<file path="config.mk">
export PLATFORM = ihp-sg13g2
export DESIGN_NAME = motion_sensor_spi_slave
export DESIGN_NICKNAME = d
export VERILOG_FILES = /design/src/rtl/iot_sensor_pkg.sv /design/src/rtl/motion_spi_regfile.sv /design/src/rtl/motion_sensor_spi_slave.sv
export SDC_FILE = /design/constraint.sdc
export NUM_CORES = 1
export LEC_CHECK = 0
export ABC_AREA = 1
export CAP_MARGIN = 0
export CORE_ASPECT_RATIO = 1.75
export CORE_UTILIZATION = 50
export CTS_CLUSTER_DIAMETER = 40
export CTS_CLUSTER_SIZE = 7
export DETAILED_ROUTE_END_ITERATION = 16
export DONT_BUFFER_PORTS = 1
export HOLD_SLACK_MARGIN = 0.08
export PLACE_DENSITY = 0.67
export SETUP_SLACK_MARGIN = 0.5
export SLEW_MARGIN = 0
export SYNTH_ARGS = -nofsm -noshare
export SYNTH_HDL_FRONTEND = slang
export SYNTH_SLANG_ARGS = --single-unit
</file>
<file path="constraint.sdc">
create_clock -name spi_clk -period 1.5 [get_ports spi_clk]
set_input_delay 0.225 -clock spi_clk [delete_from_list [all_inputs] [get_ports spi_clk]]
set_output_delay 0.225 -clock spi_clk [all_outputs]
set_load 0.05 [all_outputs]
</file>
<file path="src/rtl/iot_sensor_pkg.sv">
// Shared definitions for the IoT sensor controller's SPI motion-sensor path:
// register addresses, the SPI command byte layout and the WHO_AM_I identity value.
package iot_sensor_pkg;

    localparam logic [7:0] SPI_WHO_AM_I  = 8'h42;

    localparam logic [6:0] ADDR_WHO_AM_I = 7'h0F;
    localparam logic [6:0] ADDR_CTRL     = 7'h20;
    localparam logic [6:0] ADDR_SCRATCH  = 7'h21;
    localparam logic [6:0] ADDR_STATUS   = 7'h27;
    localparam logic [6:0] ADDR_OUT_X_L  = 7'h28;
    localparam logic [6:0] ADDR_OUT_X_H  = 7'h29;
    localparam logic [6:0] ADDR_OUT_Y_L  = 7'h2A;
    localparam logic [6:0] ADDR_OUT_Y_H  = 7'h2B;
    localparam logic [6:0] ADDR_OUT_Z_L  = 7'h2C;
    localparam logic [6:0] ADDR_OUT_Z_H  = 7'h2D;

    // Command byte as received on MOSI: bit 7 = read, bits 6:0 = address.
    typedef struct packed {
        logic       rd;
        logic [6:0] addr;
    } spi_cmd_t;

    // Only CTRL and SCRATCH accept writes; everything else drops them silently.
    function automatic logic is_writable(logic [6:0] addr);
        return (addr == ADDR_CTRL) || (addr == ADDR_SCRATCH);
    endfunction

endpackage

</file>
<file path="src/rtl/motion_spi_regfile.sv">
// Register file of the motion-sensor SPI responder: address decode, read mux,
// write commit, acceleration shadow copy and STATUS latch.
// Ports:
//   spi_clk, rst_n      rising-edge clock and synchronous active-low reset
//   rd_addr_i/rd_data_o combinational read port
//   wr_en_i/wr_addr_i/wr_data_i  write request (dropped for read-only/unmapped)
//   snap_i              capture live accel/sample_valid into shadow/STATUS
//   accel_*_i, sample_valid_i    live sensor inputs
//   ctrl_reg_o          CTRL register; wr_strobe_o pulses on committed writes
module motion_spi_regfile
    import iot_sensor_pkg::*;
#(
    parameter logic [7:0] WHO_AM_I_VAL = SPI_WHO_AM_I
) (
    input  logic        spi_clk,
    input  logic        rst_n,
    input  logic [6:0]  rd_addr_i,
    output logic [7:0]  rd_data_o,
    input  logic        wr_en_i,
    input  logic [6:0]  wr_addr_i,
    input  logic [7:0]  wr_data_i,
    input  logic        snap_i,
    input  logic [15:0] accel_x_i,
    input  logic [15:0] accel_y_i,
    input  logic [15:0] accel_z_i,
    input  logic        sample_valid_i,
    output logic [7:0]  ctrl_reg_o,
    output logic        wr_strobe_o
);

    logic [7:0]  ctrl_q, ctrl_d;
    logic [7:0]  scratch_q, scratch_d;
    logic [47:0] shadow_q, shadow_d;
    logic        status_q, status_d;
    logic        wr_strobe_q, wr_strobe_d;

    logic        wr_ok;
    logic [47:0] snap_src;
    logic        status_src;

    always_comb begin
        wr_ok       = wr_en_i && is_writable(wr_addr_i);
        ctrl_d      = ctrl_q;
        scratch_d   = scratch_q;
        if (wr_ok && (wr_addr_i == ADDR_CTRL))    ctrl_d    = wr_data_i;
        if (wr_ok && (wr_addr_i == ADDR_SCRATCH)) scratch_d = wr_data_i;
        wr_strobe_d = wr_ok;

        shadow_d    = snap_i ? {accel_z_i, accel_y_i, accel_x_i} : shadow_q;
        status_d    = snap_i ? sample_valid_i : status_q;

        // The first read byte loads on the same edge that takes the snapshot,
        // so bypass the shadow then to keep the burst coherent.
        snap_src    = snap_i ? {accel_z_i, accel_y_i, accel_x_i} : shadow_q;
        status_src  = snap_i ? sample_valid_i : status_q;

        case (rd_addr_i)
            ADDR_WHO_AM_I: rd_data_o = WHO_AM_I_VAL;
            ADDR_CTRL:     rd_data_o = ctrl_q;
            ADDR_SCRATCH:  rd_data_o = scratch_q;
            ADDR_STATUS:   rd_data_o = {7'd0, status_src};
            ADDR_OUT_X_L:  rd_data_o = snap_src[7:0];
            ADDR_OUT_X_H:  rd_data_o = snap_src[15:8];
            ADDR_OUT_Y_L:  rd_data_o = snap_src[23:16];
            ADDR_OUT_Y_H:  rd_data_o = snap_src[31:24];
            ADDR_OUT_Z_L:  rd_data_o = snap_src[39:32];
            ADDR_OUT_Z_H:  rd_data_o = snap_src[47:40];
            default:       rd_data_o = 8'h00;
        endcase
    end

    always_ff @(posedge spi_clk) begin
        if (!rst_n) begin
            ctrl_q      <= 8'h00;
            scratch_q   <= 8'h00;
            shadow_q    <= 48'd0;
            status_q    <= 1'b0;
            wr_strobe_q <= 1'b0;
        end else begin
            ctrl_q      <= ctrl_d;
            scratch_q   <= scratch_d;
            shadow_q    <= shadow_d;
            status_q    <= status_d;
            wr_strobe_q <= wr_strobe_d;
        end
    end

    assign ctrl_reg_o  = ctrl_q;
    assign wr_strobe_o = wr_strobe_q;

endmodule

</file>
<file path="src/rtl/motion_sensor_spi_slave.sv">
// SPI mode-0 responder modelling the motion sensor on the controller's SPI link.
// Byte 0 of a frame is the command (bit 7 read, bits 6:0 address); further bytes
// are data. Holds the shifters, bit counter, abort flag and MISO register.
// Build option: MOTION_SPI_AUTOINC_EN enables address auto-increment in bursts.
// Ports:
//   spi_clk, rst_n       SCLK (both edges used), synchronous active-low reset
//   spi_cs               active-low select; high asynchronously clears frame state
//   spi_mosi, spi_miso   serial data in (rising edge) / out (falling edge)
//   accel_x/y/z, sample_valid  live sensor inputs
//   ctrl_reg, wr_strobe  CTRL register value and committed-write pulse
module motion_sensor_spi_slave
    import iot_sensor_pkg::*;
#(
    parameter logic [7:0] WHO_AM_I_VAL = SPI_WHO_AM_I
) (
    input  logic        spi_clk,
    input  logic        rst_n,
    input  logic        spi_cs,
    input  logic        spi_mosi,
    output logic        spi_miso,
    input  logic [15:0] accel_x,
    input  logic [15:0] accel_y,
    input  logic [15:0] accel_z,
    input  logic        sample_valid,
    output logic [7:0]  ctrl_reg,
    output logic        wr_strobe
);

    logic [3:0] bit_cnt_q, bit_cnt_d;
    logic [6:0] rx_q, rx_d;
    logic [7:0] tx_q, tx_d;
    spi_cmd_t   cmd_q, cmd_d;
    logic       abort_q;
    logic       miso_q, miso_d;

    logic       cmd_edge;
    logic       byte_edge;
    logic [7:0] rx_byte;
    logic [6:0] next_addr;
    logic [6:0] rd_addr;
    logic [7:0] rd_data;
    logic       snap;
    logic       wr_en;

    always_comb begin
        // bit_cnt_q is the number of rising edges already seen in this frame;
        // it parks in 8..15 for data bytes. Both are 0 while spi_cs is high.
        cmd_edge  = (bit_cnt_q == 4'd7);
        byte_edge = (bit_cnt_q == 4'd15);
        rx_byte   = {rx_q, spi_mosi};

`ifdef MOTION_SPI_AUTOINC_EN
        next_addr = cmd_q.addr + 7'd1;
`else
        next_addr = cmd_q.addr;
`endif

        snap      = !abort_q && cmd_edge;
        wr_en     = !abort_q && byte_edge && !cmd_q.rd;
        rd_addr   = cmd_edge ? rx_byte[6:0] : next_addr;

        bit_cnt_d = byte_edge ? 4'd8 : bit_cnt_q + 4'd1;
        rx_d      = rx_byte[6:0];
        cmd_d     = cmd_q;
        if (cmd_edge)  cmd_d      = spi_cmd_t'(rx_byte);
        if (byte_edge) cmd_d.addr = next_addr;

        tx_d      = {tx_q[6:0], 1'b0};
        if ((cmd_edge && rx_byte[7]) || (byte_edge && cmd_q.rd)) tx_d = rd_data;

        miso_d    = abort_q ? 1'b0 : tx_q[7];
    end

    // Frame state: spi_cs high clears everything including the abort flag; a
    // reset inside a frame aborts it until the next deselect.
    always_ff @(posedge spi_clk or posedge spi_cs) begin
        if (spi_cs) begin
            bit_cnt_q <= 4'd0;
            rx_q      <= 7'd0;
            tx_q      <= 8'd0;
            cmd_q     <= '0;
            abort_q   <= 1'b0;
        end else if (!rst_n) begin
            bit_cnt_q <= 4'd0;
            rx_q      <= 7'd0;
            tx_q      <= 8'd0;
            cmd_q     <= '0;
            abort_q   <= 1'b1;
        end else if (!abort_q) begin
            bit_cnt_q <= bit_cnt_d;
            rx_q      <= rx_d;
            tx_q      <= tx_d;
            cmd_q     <= cmd_d;
        end
    end

    always_ff @(negedge spi_clk or posedge spi_cs) begin
        if (spi_cs) begin
            miso_q <= 1'b0;
        end else begin
            miso_q <= miso_d;
        end
    end

    assign spi_miso = miso_q;

    motion_spi_regfile #(
        .WHO_AM_I_VAL(WHO_AM_I_VAL)
    ) u_regfile (
        .spi_clk        (spi_clk),
        .rst_n          (rst_n),
        .rd_addr_i      (rd_addr),
        .rd_data_o      (rd_data),
        .wr_en_i        (wr_en),
        .wr_addr_i      (cmd_q.addr),
        .wr_data_i      (rx_byte),
        .snap_i         (snap),
        .accel_x_i      (accel_x),
        .accel_y_i      (accel_y),
        .accel_z_i      (accel_z),
        .sample_valid_i (sample_valid),
        .ctrl_reg_o     (ctrl_reg),
        .wr_strobe_o    (wr_strobe)
    );

endmodule

</file>
==> flow_summary.ini <==
[run_status]
status = complete, but fails checks
violations = max-fanout violations, negative setup slack

[logic_synthesis]
ys_seq_area_share_pct = 49.9
synth_comb_area_leader = simple AND/OR/NAND/NOR gates
yosys.area_share.simple_pct = 28.1
synth_top_area_share_pct = 49.9
synth-seq-cells = 95
synth-xor-area-share_pct = 0
netlist_top_cells_area = dfrbpq_1 (50%), nand2_1 (8.5%), o21ai_1 (6.9%), nand3_1 (5.7%), inv_1 (4.0%)
ys_top_cells_by_count = nand2_1 (109), dfrbpq_1 (95), o21ai_1 (71), inv_1 (68), nand3_1 (59)
synth_ff_type = dfrbpq_1
muxShareOfSynthArea_pct = 3.15
synth_area_mm2 = 0.00932
synth_compound_area_share_pct = 9.83
synth_warnings = 1
synth.most_common_cell = nand2_1
synth_cells = 624
yosysTopAreaCell = dfrbpq_1
yosys.cell_types.count = 29
syn_avg_cell_area_um2 = 14.9

[sta]
post-route-period-util_pct = 106
worstMarginPinSlew_ps = 323
fmax_ghz = 0.627
relSlewSlack_pct = 87.1
finClkSkew_ps = 21.5
rsz0062_at_grt = true
fin_ws_ps = -94.8
drv_slew = 0
drv_fanout = 1
period_needed_ps = 1590
whs_ps = 102
final-setup-viol-count = 13
finalHoldViolCount = 0

[layout]
antenna-diode-count = 0
layout.cells.non_filler = 867
area_growth_pct = 39.9
drive_above_1_share_pct = 24.6
nets = 920

[clocking]
cts_buffers = 17
clk_latency_ps = 310
root_buffer = buf_8
clockBufferDepth = 2
cts_sinks = 95
htreeDepth = 4
cts_tree = done
clkTransAtPathRegs_ps = 30

[placed_design]
gp_congestion = 0.491
dp_slack_ps = -160
hpwlAfterDp_um = 15600
dp_cells = 737
place.port_buffers = 0

[pwr]
leakage_nw = 432
ir_worst_vdd_mv = 8.98
p_per_area_mw_per_mm2 = 455
finalPower_mw = 5.94

[detailed_routing]
drt_wl_total_um = 23200
wl_per_cell_um = 26.7
via_count = 5044
drc = 0
drt-pass1-iter-count = 4
first_iter_violations = 388
routed_via_density = 5.82
drtAntennaViolNets = 0

[worst_setup_path]
crit_required_ps = 1660
arrival_ps = 1760
crit_type = flop to flop
startpoint_type = flop
crit_path_end_kind = flop
crit_path_max_fanout = 3

[die]
dieWidth_um = 138
ios = 63
dieArea_mm2 = 0.0298
taps = 0
rows = 47
coreArea_mm2 = 0.0182
start_util_pct = 51.1
dieHeight_um = 216

[grt]
first_global_vias = 4781
antenna_found_initial = 0
overflow = 0
grt_max_degree = 52
grt_pass1_wl_um = 33600
track_usage_pct = 10.5

[min_path]
hp-class = primary input to flop

[run]
cap_violations = 0
==> sequential cells by signal, indices dropped and copies added (netlist names), 4 cells and up <==
name	flops
tx_q	8
next_addr	7
u_regfile.ctrl_reg_o	8
u_regfile.shadow_q	48
rx_q	7
u_regfile.scratch_q	8
bit_cnt_q	4
==> logic make-up after synthesis <==
logic type / after synthesis
AND/OR/NAND/NOR: 310
buffers and inverters: 102
AO/OA/AOI/OAI: 100
flip-flops: 95
multiplexers: 16
other: 1
==> report_power, final <==
group | switching (mW) | internal [mW]
registers | 0.00762 | 3.43
logic | 0.0885 | 0.0312
clock network | 0.771 | 1.61
total | 0.867 | 5.07
==> cell type report <==
class,instances,area (µm²)
clock buffer,18,757
fill,818,5200
timing repair buffer,192,2620
inverter,68,394
sequential,95,4670
tie,66,479
clock inverter,2,10.9
multi-input combinational,426,4120
==> placed cells by master (no fill, tap or decap), drive strengths merged <==
| master | Yosys | routed |
|---|---|---|
| nand3 | 59 | 59 |
| mux2 | 16 | 16 |
| nand2b | 12 | 12 |
| nand3b | 2 | 2 |
| nand4 | 1 | 1 |
| a22oi | 1 | 1 |
| a21o | 2 | 2 |
| nor2 | 48 | 48 |
| nor4 | 2 | 2 |
| tiehi | 1 | 66 |
| and2 | 38 | 38 |
| or2 | 1 | 1 |
| a21oi | 26 | 26 |
| buf | 33 | 205 |
| nor3 | 5 | 5 |
| nor2b | 5 | 5 |
| dlygate4sd3 | 0 | 4 |
| dfrbpq | 95 | 95 |
| nand2 | 137 | 137 |
| o21ai | 71 | 71 |
| dlygate4sd1 | 0 | 1 |
| inv | 69 | 70 |
==> routing by layer <==
layer / routed length [µm] / GRT usage, % / vias up
Metal1: - / - / 2491
Metal2: 13200 / 31.5 / 2311
Metal5: 27 / 0 / -
Metal3: 7730 / 11.9 / 238
Metal4: 2160 / 1.89 / 4
==> critical path: stages, from the launching register on <==
cell and delay (ps):
dfrbpq_2 200, nand2_2 60, buf_1 70, buf_1 70, buf_1 60, buf_1 70
buf_1 60, buf_1 60, buf_1 60, buf_1 60, buf_1 70, buf_1 60
buf_1 60, buf_1 60, buf_1 60, buf_1 70, buf_1 60, buf_2 70
inv_2 30, a21oi_1 80, nor3_2 70
==> path summary, 6_finish.rpt <==
check | end | cells past startpoint | from | slack (ps)
worst max-delay path | bit_cnt_q[2]$_DFFE_PP0P_ | 20 | bit_cnt_q[0]$_DFFE_PP0P_ | -90
worst min-delay path | rx_q[5]$_DFFE_PP0P_ | 2 | rst_n | 100
worst max register to register | bit_cnt_q[2]$_DFFE_PP0P_ | 20 | bit_cnt_q[0]$_DFFE_PP0P_ | -90
worst min register to register | u_regfile.scratch_q[1]$_SDFFE_PN0P_ | 2 | u_regfile.scratch_q[1]$_SDFFE_PN0P_ | 290
max in group asynchronous | rx_q[1]$_DFFE_PP0P_ | 4 | spi_cs | 680
min in group asynchronous | abort_q$_DFFE_PP0N_ | 2 | spi_cs | 290
==> per-stage QoR <==
stage / area [µm²] / setup TNS, ps / util (%)
2_1_floorplan: 9840 / 0 / -
3_3_place_gp: 10100 / -378 / 55.4
3_5_place_dp: 10100 / -624 / 55.5
4_1_cts: 12700 / -87.5 / 69.8
5_1_grt: 13000 / -1730 / 71.5
6_report: 13000 / -533 / 71.5
==> what timing repair did <==
item | 4_1_cts | 5_1_grt
pin swaps | 82 | 41
hold endpoints to repair | 53 | 1
endpoints found under the setup margin | 87 | 93
setup buffers | 85 | 13
gates resized for setup | 166 | 27
hold buffers | 4 | 1
No activity file was read; power rests on OpenSTA's default activity.
